<file path="config.mk">
export PLATFORM = ihp-sg13g2
export DESIGN_NAME = lap_recorder
export DESIGN_NICKNAME = d
export VERILOG_FILES = /design/src/rtl/lap_recorder_pkg.sv /design/src/rtl/lap_recorder_btn_pulse.sv /design/src/rtl/lap_recorder.sv
export SDC_FILE = /design/constraint.sdc
export NUM_CORES = 1
export LEC_CHECK = 0
export BUFFER_PORTS_ARGS = -buffer_cell sg13g2_buf_2
export CORE_ASPECT_RATIO = 1.75
export CORE_MARGIN = 18
export CORE_UTILIZATION = 50
export DETAILED_ROUTE_END_ITERATION = 7
export PLACE_DENSITY = 0.7
export SLEW_MARGIN = 5
export SYNTH_ARGS = -nofsm -noshare
export SYNTH_HDL_FRONTEND = slang
export SYNTH_SLANG_ARGS = --single-unit
</file>
<file path="constraint.sdc">
create_clock -name clk_core -period 4.3 [get_ports clk_core]
set_input_delay 0.215 -clock clk_core [delete_from_list [all_inputs] [get_ports clk_core]]
set_output_delay 0.215 -clock clk_core [all_outputs]
set_load 0.005 [all_outputs]
</file>
<file path="src/rtl/lap_recorder_pkg.sv">
// lap_recorder_pkg: shared mode encodings, lap record type and index width
package lap_recorder_pkg;
  localparam int IDX_W = 4;
  typedef enum logic [1:0] {LIVE = 2'b00, HOLD = 2'b01, RECALL = 2'b10} mode_t;
  typedef struct packed {
    logic [7:0] min;
    logic [7:0] sec;
    logic [7:0] ms_10;
  } lap_t;
endpackage

</file>
<file path="src/rtl/lap_recorder_btn_pulse.sv">
// btn_pulse: one-cycle pulse on a 0->1 button transition, no pulse if held through reset
module btn_pulse (
  input  logic clk_core,
  input  logic rst,
  input  logic btn_i,
  output logic pulse_o
);
  logic prev_q;
  always_ff @(posedge clk_core or negedge rst)
    if (!rst) prev_q <= 1'b1;
    else      prev_q <= btn_i;
  assign pulse_o = btn_i & ~prev_q;
endmodule

</file>
<file path="src/rtl/lap_recorder.sv">
// lap_recorder: captures stopwatch splits into a lap memory and selects live, held or recalled time for display
module lap_recorder
  import lap_recorder_pkg::*;
#(
  parameter int DEPTH      = 8,
  parameter int HOLD_TICKS = 200
) (
  input  logic             clk_core,
  input  logic             rst,
  input  logic             clr_i,
  input  logic [7:0]       min_i,
  input  logic [7:0]       sec_i,
  input  logic [7:0]       ms_10_i,
  input  logic             lap_btn_i,
  input  logic             recall_btn_i,
  output logic [7:0]       disp_min_o,
  output logic [7:0]       disp_sec_o,
  output logic [7:0]       disp_ms_10_o,
  output logic [IDX_W-1:0] disp_idx_o,
  output logic [1:0]       mode_o,
  output logic [IDX_W-1:0] lap_cnt_o,
  output logic             full_o,
  output logic             lap_err_o
);
  localparam logic [IDX_W-1:0] DEPTH_L = IDX_W'(DEPTH);
  localparam logic [7:0]       HOLD_L  = 8'(HOLD_TICKS - 1);
  mode_t mode_q, mode_d;
  logic [IDX_W-1:0] lap_cnt_q, lap_cnt_d, wr_ptr_q, wr_ptr_d, rd_idx_q, rd_idx_d, idx_q, idx_d;
  logic [7:0] hold_cnt_q, hold_cnt_d;
  logic err_q, err_d, lap_p, rec_p, full, we;
  lap_t disp_q, disp_d, live, rd_data;
  lap_t mem_q [DEPTH];
  btn_pulse u_lap (.clk_core(clk_core), .rst(rst), .btn_i(lap_btn_i), .pulse_o(lap_p));
  btn_pulse u_rec (.clk_core(clk_core), .rst(rst), .btn_i(recall_btn_i), .pulse_o(rec_p));
  assign live = {min_i, sec_i, ms_10_i};
  assign full = lap_cnt_q == DEPTH_L;
  always_comb begin
    mode_d     = mode_q;
    lap_cnt_d  = lap_cnt_q;
    wr_ptr_d   = wr_ptr_q;
    rd_idx_d   = rd_idx_q;
    hold_cnt_d = hold_cnt_q;
    err_d      = ~clr_i & lap_p & full;
    we         = ~clr_i & lap_p & ~full;
    rd_data    = '0;
    if (clr_i) begin
      mode_d    = LIVE;
      lap_cnt_d = '0;
      wr_ptr_d  = '0;
      rd_idx_d  = '0;
    end else begin
      if (we) begin
        lap_cnt_d = lap_cnt_q + 4'd1;
        wr_ptr_d  = wr_ptr_q + 4'd1;
      end
      if (mode_q == RECALL) begin
        if (rec_p) begin
          if (rd_idx_q == lap_cnt_q - 4'd1) mode_d = LIVE;
          else rd_idx_d = rd_idx_q + 4'd1;
        end
      end else if (we) begin
        mode_d     = HOLD;
        hold_cnt_d = HOLD_L;
      end else if (rec_p && lap_cnt_q != '0) begin
        mode_d   = RECALL;
        rd_idx_d = '0;
      end else if (mode_q == HOLD) begin
        if (hold_cnt_q == '0) mode_d = LIVE;
        else hold_cnt_d = hold_cnt_q - 8'd1;
      end
    end
    for (int i = 0; i < DEPTH; i++)
      if (rd_idx_d == IDX_W'(i)) rd_data = mem_q[i];
    disp_d = mode_d == RECALL ? rd_data : (mode_d == LIVE || we) ? live : disp_q;
    idx_d  = mode_d == RECALL ? rd_idx_d + 4'd1 : mode_d == LIVE ? '0 : we ? lap_cnt_d : idx_q;
  end
  always_ff @(posedge clk_core or negedge rst)
    if (!rst) begin
      mode_q     <= LIVE;
      lap_cnt_q  <= '0;
      wr_ptr_q   <= '0;
      rd_idx_q   <= '0;
      hold_cnt_q <= '0;
      err_q      <= 1'b0;
      disp_q     <= '0;
      idx_q      <= '0;
    end else begin
      mode_q     <= mode_d;
      lap_cnt_q  <= lap_cnt_d;
      wr_ptr_q   <= wr_ptr_d;
      rd_idx_q   <= rd_idx_d;
      hold_cnt_q <= hold_cnt_d;
      err_q      <= err_d;
      disp_q     <= disp_d;
      idx_q      <= idx_d;
    end
  for (genvar g = 0; g < DEPTH; g++) begin : g_mem
    always_ff @(posedge clk_core)
      if (we && wr_ptr_q == IDX_W'(g)) mem_q[g] <= live;
  end
  assign {disp_min_o, disp_sec_o, disp_ms_10_o} = disp_q;
  assign disp_idx_o = idx_q;
  assign mode_o     = mode_q;
  assign lap_cnt_o  = lap_cnt_q;
  assign full_o     = full;
  assign lap_err_o  = err_q;
endmodule

</file>
==> reports/qor.yml, run 1 <==
route:
  postRouteWirelength_um: 43090
  drt.antenna.violating_nets: 0
  metal4_length_um: 1557
  count_of_vias_placed_by_the_detailed_router: 8537
  drt_iter0_markers: 485
  route.layer.metal2.wl_um: 24560
  firstDrtPassIters: 5
  drc_errors: 0
  metal3_length_um: 16970
  avgViaCountPerCell: 6.497
  wire_length_per_cell_um: 32.79
place:
  place.detailed.hpwl_um: 32350
  place_worst_setup_slack_ps: 1469
  place.gp.congestion: 0.4900
  placement.io_buffers: 64
finish:
  insertedDiodeCount: 0
  finish.net_count: 1343
  post_route_cells_drive_above_1_share_pct: 8.980
  area_growth_pct: 14.80
worst_setup_path:
  r2r_end: "disp_min_o[2]$_DFFE_PN0P_"
  slowest_delay_ps: 700
  path_max_fanout: 8
  critical_path_required_ps: 4460
  worstPathCellList: "buf_1 -> nand3b_1 -> nand3_1 -> a221oi_1 -> o21ai_1 -> a221oi_1 -> buf_1 -> a22oi_1 -> and3_1 -> a22oi_1"
  crit_start: "lap_cnt_o[0]$_DFF_PN0_"
  launching_point_of_the_worst_reg2reg_path: "lap_cnt_o[0]$_DFF_PN0_"
  critPathArrivalTime_ps: 2990
  timing.critical_path.slowest_stage_cell: "a221oi_1"
  number_of_cell_instances_on_the_worst_register_to_register_path: 10
  worst_setup_path_end_kind: "register"
  crit_end: "disp_min_o[2]$_DFFE_PN0P_"
  r2r_slack_ps: 1470
  path_buf_inv: 2
  critical-path-top-delay-family: "compound AO/OA/AOI/OAI gates"
  start_kind: "register"
  timing.critical_path.depth: 10
  worst-setup-path-type: "reg2reg"
timing:
  fanout_violations: 0
  final_hold_viol_count: 0
  layout_setup_ws_ps: 1470
  timing.slew.headroom_pct: 68.08
  achievable-frequency_mhz: 353.4
  grt_setup_unrepaired: "no"
  setup_viol_count_final: 0
  maxSlewViolCount: 0
  post-route-min-period_ps: 2830
  fin_skew_ps: 9.278
  fin_worst_hold_slack_ps: 51.56
  timing_worst_slew_pin_value_ps: 800.4
  final.period_utilization_pct: 65.81
  setup-tns-final_ps: 0
cts:
  total_clock_buffers_created_by_cts: 40
  postCtsSetupRepairBufs: 0
  post_cts_hold_buffer_count: 0
  cts-resized-gates: 0
  cts.clk_slew.worst_paths_ps: 30
  clock_sink_count: 245
  clk_latency_ps: 290
  clock_tree.htree_level_count: 3
  clock_tree_from_tritoncts: "done"
  clockRootBuffer: "buf_8"
  clock_path_buffers: 3
logic_synthesis:
  synth_seq_cells: 245
  synthesis.instances: 1027
  dominantRegCellSynth: "dfrbpq_1"
  average_instance_area_after_synthesis_um2: 21.03
  netlist_area_um2: 21600
  ys_seq_area_share_pct: 55.58
  unique_cell_type_count_in_the_yosys_netlist: 38
  yosysWarnings: 1
global_route:
  globalRoute.totalOverflow: 0
  grt_pass1_vias: 8806
  grt_pass1_wl_um: 65700
  grt_antenna_before_repair: 0
  globalRouteTotalUtil_pct: 9.549
  maximum_number_of_pins_on_one_net_before_global_route_repair: 9
die:
  floorplan.die_area_um2: 60050
  ios: 65
  core_area_um2: 42590
  die_y_um: 310.9
  tap_cells: 0
  fp.dieW_um: 193.1
  floorplan.initialDensity_pct: 50.72
  row_count: 72
min_path:
  min-delay-path-class: "in2reg"
power_and_ir_drop:
  p_leak_nw: 1257
  power_density_nw_per_um2: 227.4
  power.ir.vdd_worst_uv: 2587
status:
  run_status: "complete, no violations"
flow_run:
  cap_violations: 0
==> registers in the layout (all words and copies together) (netlist names) <==
name,flops
disp_ms_10_o,8
hold_cnt_q,8
wr_ptr_q,4
lap_cnt_o,4
mem_q,192
lap_err_o,1
mode_o,2
u_rec.prev_q,1
disp_idx_o,4
disp_min_o,8
disp_sec_o,8
rd_idx_q,4
u_lap.prev_q,1
==> logic make-up (layout without fill, tap and decap cells) <==
logic type	after synthesis	count (layout)	share of synthesized area (%)
flip-flops	245	245	55.58
AND/OR/NAND/NOR	244	244	11.08
multiplexers	205	205	17.22
AO/OA/AOI/OAI	184	184	9.128
buffers and inverters	138	234	6.284
XOR/XNOR	10	10	0.6721
other	1	192	0.03361
==> Yosys cell counts (3+ instances only) <==
library cell	number	share of area [%]
dfrbpq_1	245	56
mux2_1	205	17
buf_1	81	2.7
a22oi_1	71	3.6
nand2_1	56	1.9
o21ai_1	56	2.4
nand3_1	38	1.6
nand2b_1	30	1.3
and3_1	24	1.4
nor2_1	22	0.74
a221oi_1	21	1.4
a21oi_1	20	0.84
inv_1	18	0.45
and4_1	15	1.0
buf_2	15	0.63
buf_8	15	1.6
a21o_1	14	0.82
and2_1	10	0.42
nor3_1	8	0.34
nor2b_1	6	0.25
nor4_1	6	0.30
or3_1	6	0.35
xor2_1	6	0.40
buf_4	5	0.34
nor4_2	5	0.50
nand3b_1	4	0.24
or2_1	4	0.17
or4_1	4	0.27
xnor2_1	4	0.27
nand4_1	3	0.15
==> layout make-up <==
type	count	area [um^2]
fillers	2170	17790
clock buffers	42	1687
repair buffers	172	1364
tie cells	192	1393
inverters	20	116.1
flip-flops and latches	245	12000
multi-input cells	643	8232
==> how the worst min path moves through the flow <==
stage / endpoint / start / slack (ps) / cells past startpoint
final: u_rec.prev_q$_DFF_PN1_ / recall_btn_i / 50 / 2
after global routing: u_rec.prev_q$_DFF_PN1_ / recall_btn_i / 30 / 2
after CTS: u_rec.prev_q$_DFF_PN1_ / recall_btn_i / 30 / 2
after detailed placement: disp_idx_o[2]$_DFFE_PN0P_ / disp_idx_o[2]$_DFFE_PN0P_ / 280 / 2
after global placement: disp_idx_o[2]$_DFFE_PN0P_ / disp_idx_o[2]$_DFFE_PN0P_ / 270 / 2
after floorplan: u_lap.prev_q$_DFF_PN1_ / lap_btn_i / 270 / 1
==> where the power goes <==
part,switching (W),internal (W),total [W]
logic,0.000153,0.000157,0.000310
registers,0.0000792,0.00334,0.00342
clock network,0.000658,0.00125,0.00191
==> stage by stage <==
stage / util (%) / area [um^2] / total power, W / cells
global route: 58.22 / 24800 / 0.005776 / 1314
floorplan: - / 22980 / 0.003644 / 1218
detailed placement: 54.26 / 23110 / 0.003746 / 1272
CTS: 58.22 / 24800 / 0.005644 / 1314
finish: 58.22 / 24800 / 0.005637 / 1314
global placement: 54.26 / 23110 / 0.003738 / 1272
==> layer usage <==
metal / global-route usage [%] / share of wire [%] / up-vias
Metal5: 0 / 0 / -
Metal4: 0.3081 / 3.6 / 0
Metal3: 13.51 / 39 / 232
Metal2: 25.47 / 57 / 4048
Metal1: - / - / 4257
==> cell usage in the layout, fill, tap and decap left out, types with 2 or more instances in the layout <==
cell and count:
nor4_2 5, nand2b_1 30, or2_1 4, or3_1 6
or4_1 4, nor2_1 22, and4_1 15, dfrbpq_1 245
and3_1 24, nand3_1 38, nand3b_1 4, nand4_1 3
a21oi_1 20, a21oi_2 2, and2_1 10, buf_8 10
nor2b_1 6, nor4_1 6, a221oi_1 21, xnor2_1 4
a22oi_1 71, tiehi 192, a21o_1 14, o21ai_1 56
buf_16 32, mux2_1 205, buf_1 108, buf_2 64
nor3_1 8, inv_1 18, xor2_1 6, nand2_1 56
Note: power is estimated with default switching activity, not from simulation.
==> run 2, diff against run 1 <==
PLACE_DENSITY = 0.72   (was 0.7)
clock period = 2.4 ns   (was 4.3 ns; I/O delays follow)
==> reports/qor.yml, run 2 (synthesized netlist as in run 1, its figures left out) <==
die:
  row_count: 72
  floorplan.initialDensity_pct: 50.72
  tap_cells: 0
  fp.dieW_um: 193.1
  ios: 65
  die_y_um: 310.9
  core_area_um2: 42590
  floorplan.die_area_um2: 60050
finish:
  finalInstanceArea_um2: 25090
  utilization_pct: 58.91
  largest_register_ffs: 192
  layout.cells.most_common: "dfrbpq_1"
  finish.net_count: 1366
  area_growth_pct: 16.15
  post_route_cells_drive_above_1_share_pct: 10.17
  top_library_cells_by_usage_in_the_layout_fill_and_taps_aside: "dfrbpq_1 (245), mux2_1 (205), tiehi (192), buf_1 (110), buf_2 (75)"
  top_register: "mem_q"
  insertedDiodeCount: 0
global_route:
  maximum_number_of_pins_on_one_net_before_global_route_repair: 9
  globalRoute.totalOverflow: 0
  grt_pass1_wl_um: 64580
  grt_pass1_vias: 8851
  grt_antenna_before_repair: 0
  globalRouteTotalUtil_pct: 9.337
power_and_ir_drop:
  post-layout-total-power_w: 0.01010
  power_density_nw_per_um2: 402.4
  power.ir.vdd_worst_uv: 9397
  p_leak_nw: 1244
cts:
  clock_path_buffers: 3
  clock_sink_count: 245
  cts-resized-gates: 0
  clockRootBuffer: "buf_8"
  cts.clk_slew.worst_paths_ps: 20
  clk_latency_ps: 290
  total_clock_buffers_created_by_cts: 40
  clock_tree.htree_level_count: 3
  clock_tree_from_tritoncts: "done"
place:
  place.detailed.hpwl_um: 31870
  dpl-instance-area_um2: 23350
  place_worst_setup_slack_ps: 282.5
  place.gp.congestion: 0.4785
  placement.io_buffers: 64
worst_setup_path:
  critPathArrivalTime_ps: 2350
  path_max_fanout: 8
  start_kind: "register"
  worst_setup_path_end_kind: "register"
  critical_path_required_ps: 2560
  worst-setup-path-type: "reg2reg"
  r2r_slack_ps: 210
timing:
  maxSlewViolCount: 0
  timing_worst_slew_pin_value_ps: 627.5
  grt_setup_unrepaired: "no"
  final_hold_viol_count: 0
  setup_viol_count_final: 0
  fin_skew_ps: 7.155
  fanout_violations: 0
  post-route-min-period_ps: 2195
  setup-tns-final_ps: 0
  layout_setup_ws_ps: 205.5
  achievable-frequency_mhz: 455.7
  final.period_utilization_pct: 91.44
  timing.slew.headroom_pct: 74.97
route:
  route.layer.metal2.wl_um: 22590
  top_layer: "Metal5"
  firstDrtPassIters: 5
  metal4_length_um: 2088
  count_of_vias_placed_by_the_detailed_router: 8626
  drt.antenna.violating_nets: 0
  postRouteWirelength_um: 42150
  wire_length_per_cell_um: 31.52
  metal3_length_um: 17450
  avgViaCountPerCell: 6.452
  drc_errors: 0
  drt_iter0_markers: 602
status:
  run_status: "complete, no violations"
flow_run:
  cap_violations: 0
min_path:
  min-delay-path-class: "in2reg"
==> run 2: cell types whose count changed in the layout (fill, tap and decap cells not counted), sizes merged <==
cell and change:
buf +20, dlygate4sd3 +3
==> run 2: report_power, final <==
part / switching (W) / total (W) / internal, W
logic: 0.000263 / 0.000550 / 0.000287
clock network: 0.00118 / 0.00342 / 0.00224
registers: 0.000144 / 0.00613 / 0.00598
==> run 2: stage by stage <==
stage | hold WS, ps | instances
after detailed placement | 249.8 | 1292
after global placement | 245.5 | 1292
after CTS | 3.786 | 1336
after floorplan | 170.8 | 1218
after global routing | 9.825 | 1337
final | 34.82 | 1337
==> run 2: final cells by class <==
cell class	count	area, um^2
timing repair buffer	195	1657
clock buffer	42	1687
multi-input combinational	643	8232
sequential	245	12000
fill	2167	17500
tie	192	1393
inverter	20	116.1
==> run 2: worst paths after layout <==
path,from,end,cells past startpoint
worst min-delay path,min_i[2],mem_q[1][90]$_DFFE_PP_,2
worst max register to register,rd_idx_q[1]$_DFF_PN0_,disp_ms_10_o[3]$_DFFE_PN0P_,9
min in group asynchronous,rst,wr_ptr_q[2]$_DFFE_PN0P_,1
worst min register to register,disp_idx_o[2]$_DFFE_PN0P_,disp_idx_o[2]$_DFFE_PN0P_,2
worst max-delay path,rd_idx_q[1]$_DFF_PN0_,disp_ms_10_o[3]$_DFFE_PN0P_,9
max in group asynchronous,rst,lap_cnt_o[1]$_DFF_PN0_,4
==> run 2: worst max-delay path, stage by stage (launching register included) <==
cell	delay, ps
dfrbpq_1	280
and2_1	160
nand3_1	130
nor4_1	380
or2_1	220
mux2_1	310
buf_1	260
nand3_1	150
and3_1	110
a22oi_1	70
==> run 2: repair_timing <==
action,CTS,global route
hold buffers,2,1
setup buffers,0,0
hold endpoints to repair,2,1
==> run 2: per-layer routing <==
metal,global-route usage (%),vias up
Metal1,-,4313
Metal2,24.27,4035
Metal3,13.85,273
Metal4,0.1505,5
Metal5,0,-
==> run 3, diff against run 2 <==
PLACE_DENSITY = 0.73   (was 0.72)
SYNTH_HIERARCHICAL = 1   (was not set)
==> reports/qor.yml, run 3 <==
status:
  run_status: "complete, no violations"
logic_synthesis:
  largest_family_of_logic_cells_by_synthesized_area: "multiplexers"
  yosysWarnings: 5
  post_synthesis_simple_gate_area_fraction_pct: 9.412
  yosysMostFrequentCell: "dfrbpq_1"
  yosysTopAreaCell: "dfrbpq_1"
  post_synth_main_area_contributors: "dfrbpq_1 (56%), mux2_1 (17%), o21ai_1 (3.0%)"
  average_instance_area_after_synthesis_um2: 20.91
  ys_seq_area_share_pct: 55.84
  synthesis.instances: 1028
  synth_compound_area_share_pct: 10.54
  unique_cell_type_count_in_the_yosys_netlist: 38
  dominantRegCellSynth: "dfrbpq_1"
  post_synth_mux_area_share_pct: 18.01
  synth_xor_xnor_area_share_pct: 0.6078
  netlist_area_um2: 21500
  synthDominantCellAreaShare_pct: 55.84
  synth_seq_cells: 245
  synth_commonest_cells: "dfrbpq_1 (245), mux2_1 (206), o21ai_1 (72)"
finish:
  finish.net_count: 1402
  post_route_cells_drive_above_1_share_pct: 10.63
  layout.cells.most_common: "dfrbpq_1"
  area_growth_pct: 18.03
  largest_register_ffs: 192
  multiInputGateArea_um2: 8295
  top_library_cells_by_usage_in_the_layout_fill_and_taps_aside: "dfrbpq_1 (245), mux2_1 (206), tiehi (192), buf_1 (118), buf_2 (85)"
  insertedDiodeCount: 0
  top_register: "mem_q"
  utilization_pct: 59.58
  fill_cells: 2157
  sequential_cell_area_um2: 12000
route:
  firstDrtPassIters: 4
  count_of_vias_placed_by_the_detailed_router: 8988
  metal3_length_um: 18550
  drt.antenna.violating_nets: 0
  wire_length_per_cell_um: 33.59
  drc_errors: 0
  drt_iter0_markers: 649
  metal4_length_um: 2692
  route.layer.metal2.wl_um: 24860
  avgViaCountPerCell: 6.546
  postRouteWirelength_um: 46120
global_route:
  maximum_number_of_pins_on_one_net_before_global_route_repair: 9
  grt_pass1_vias: 9013
  grt_pass1_wl_um: 68850
  globalRouteTotalUtil_pct: 10.20
  grt_antenna_before_repair: 0
  globalRoute.totalOverflow: 0
die:
  row_count: 72
  ios: 65
  floorplan.initialDensity_pct: 50.48
  die_y_um: 310.3
  floorplan.die_area_um2: 59810
  fp.dieW_um: 192.7
  core_area_um2: 42590
  tap_cells: 0
cts:
  cts.clk_slew.worst_paths_ps: 30
  clock_tree_from_tritoncts: "done"
  clockRootBuffer: "buf_8"
  clock_tree.htree_level_count: 3
  total_clock_buffers_created_by_cts: 40
  clock_path_buffers: 3
  clk_latency_ps: 290
  clock_sink_count: 245
timing:
  maxSlewViolCount: 0
  grt_setup_unrepaired: "no"
  setup-tns-final_ps: 0
  fin_skew_ps: 8.838
  timing_worst_slew_pin_value_ps: 716.1
  setup_viol_count_final: 0
  fin_worst_hold_slack_ps: 36.72
  achievable-frequency_mhz: 442.1
  final.period_utilization_pct: 94.24
  final_hold_viol_count: 0
  fanout_violations: 0
  post-route-min-period_ps: 2262
  timing.slew.headroom_pct: 71.44
worst_setup_path:
  worstPathCellList: "xnor2_1 -> xor2_1 -> a221oi_1 -> or3_1 -> a21o_1 -> buf_2 -> buf_1 -> buf_1 -> nand3_1 -> a21o_1 -> a22oi_1"
  start_kind: "register"
  path_max_fanout: 8
  timing.critical_path.slowest_stage_cell: "dfrbpq_1"
  slowest_delay_ps: 270
  critical_path_required_ps: 2550
  path_buf_inv: 3
  critical-path-top-delay-family: "compound AO/OA/AOI/OAI gates"
  worst-setup-path-type: "reg2reg"
  worst_setup_path_end_kind: "register"
  critPathArrivalTime_ps: 2410
place:
  place.gp.congestion: 0.4652
  placement.io_buffers: 64
  place.detailed.hpwl_um: 34850
min_path:
  min-delay-path-class: "in2reg"
flow_run:
  cap_violations: 0
power_and_ir_drop:
  p_leak_nw: 1237
  power_density_nw_per_um2: 401.1
  power.ir.vdd_worst_uv: 7648
[run 3: cell types whose count changed in the layout (fill, tap and decap cells not counted), moves of 9 or more]
cell and delta:
and4_1 -11, and2_1 +19, and3_1 -17, a221oi_1 +11
buf_2 +10, o21ai_1 +16, nor2_1 +9, nand3_1 -18
a22oi_1 -14
[run 3: power by group]
group	switching [W]	internal, W
Combinational	0.000305	0.000310
Sequential	0.000150	0.00598
Clock	0.00119	0.00224
Total	0.00165	0.00853
[run 3: repair_timing]
item                       in CTS  in global routing
hold buffers                    4                  2
hold endpoints to repair        5                  2
resized for setup               0                  2
setup endpoints to repair       0                 20
setup buffers                   0                  3
[run 3: layout make-up]
cell class | instances | area share, %
Clock buffer | 42 | 6.650
Inverter | 24 | 0.5506
Multi-Input combinational cell | 654 | 32.69
Sequential cell | 245 | 47.30
Tie cell | 192 | 5.492
Timing Repair Buffer | 216 | 7.308
[run 3: worst paths after layout]
check	from	to	slack, ps	cells after the start
max	lap_cnt_o[3]$_DFF_PN0_	disp_ms_10_o[6]$_DFFE_PN0P_	140	11
min	sec_i[7]	mem_q[1][87]$_DFFE_PP_	40	2
max reg2reg	lap_cnt_o[3]$_DFF_PN0_	disp_ms_10_o[6]$_DFFE_PN0P_	140	11
min reg2reg	mem_q[1][32]$_DFFE_PP_	mem_q[1][32]$_DFFE_PP_	290	2
max in group asynchronous	rst	disp_sec_o[3]$_DFFE_PN0P_	1690	3
min in group asynchronous	rst	disp_min_o[7]$_DFFE_PN0P_	50	1
[run 3: kinds of logic after synthesis]
family / after synthesis
xor gates and xnor gates: 9
buffers and inverters: 128
AOI/OAI and AO/OA: 210
DFF: 245
and+or+nand+nor: 225
muxes: 210
other: 1
[run 3: stage by stage]
| step | total power (W) | setup WS, ps | instances | instance area [um^2] |
|---|---|---|---|---|
| floorplan | 0.006544 | 547.2 | 1219 | 22880 |
| global placement | 0.006744 | 181.5 | 1322 | 23560 |
| detailed placement | 0.006769 | 108.1 | 1322 | 23560 |
| CTS | 0.01018 | 88.15 | 1368 | 25310 |
| global route | 0.01042 | 3.653 | 1373 | 25370 |
| finish | 0.01018 | 138.2 | 1373 | 25370 |
[run 3: worst register-to-register path, delay by kind of cell (launching register included)]
| kind | cells | stage delay [ps] |
|---|---|---|
| DFF | 1 | 270 |
| buffers and inverters | 3 | 620 |
| xor gates and xnor gates | 2 | 350 |
| and+or+nand+nor | 2 | 280 |
| AOI/OAI and AO/OA | 4 | 630 |
[run 3: layer usage]
metal / GRT usage (%) / part of all wire (%) / up-vias
Metal5: 0 / 0.033 / -
Metal4: 0.3809 / 5.8 / 4
Metal3: 14.53 / 40 / 330
Metal2: 27.06 / 54 / 4284
Metal1: - / - / 4370
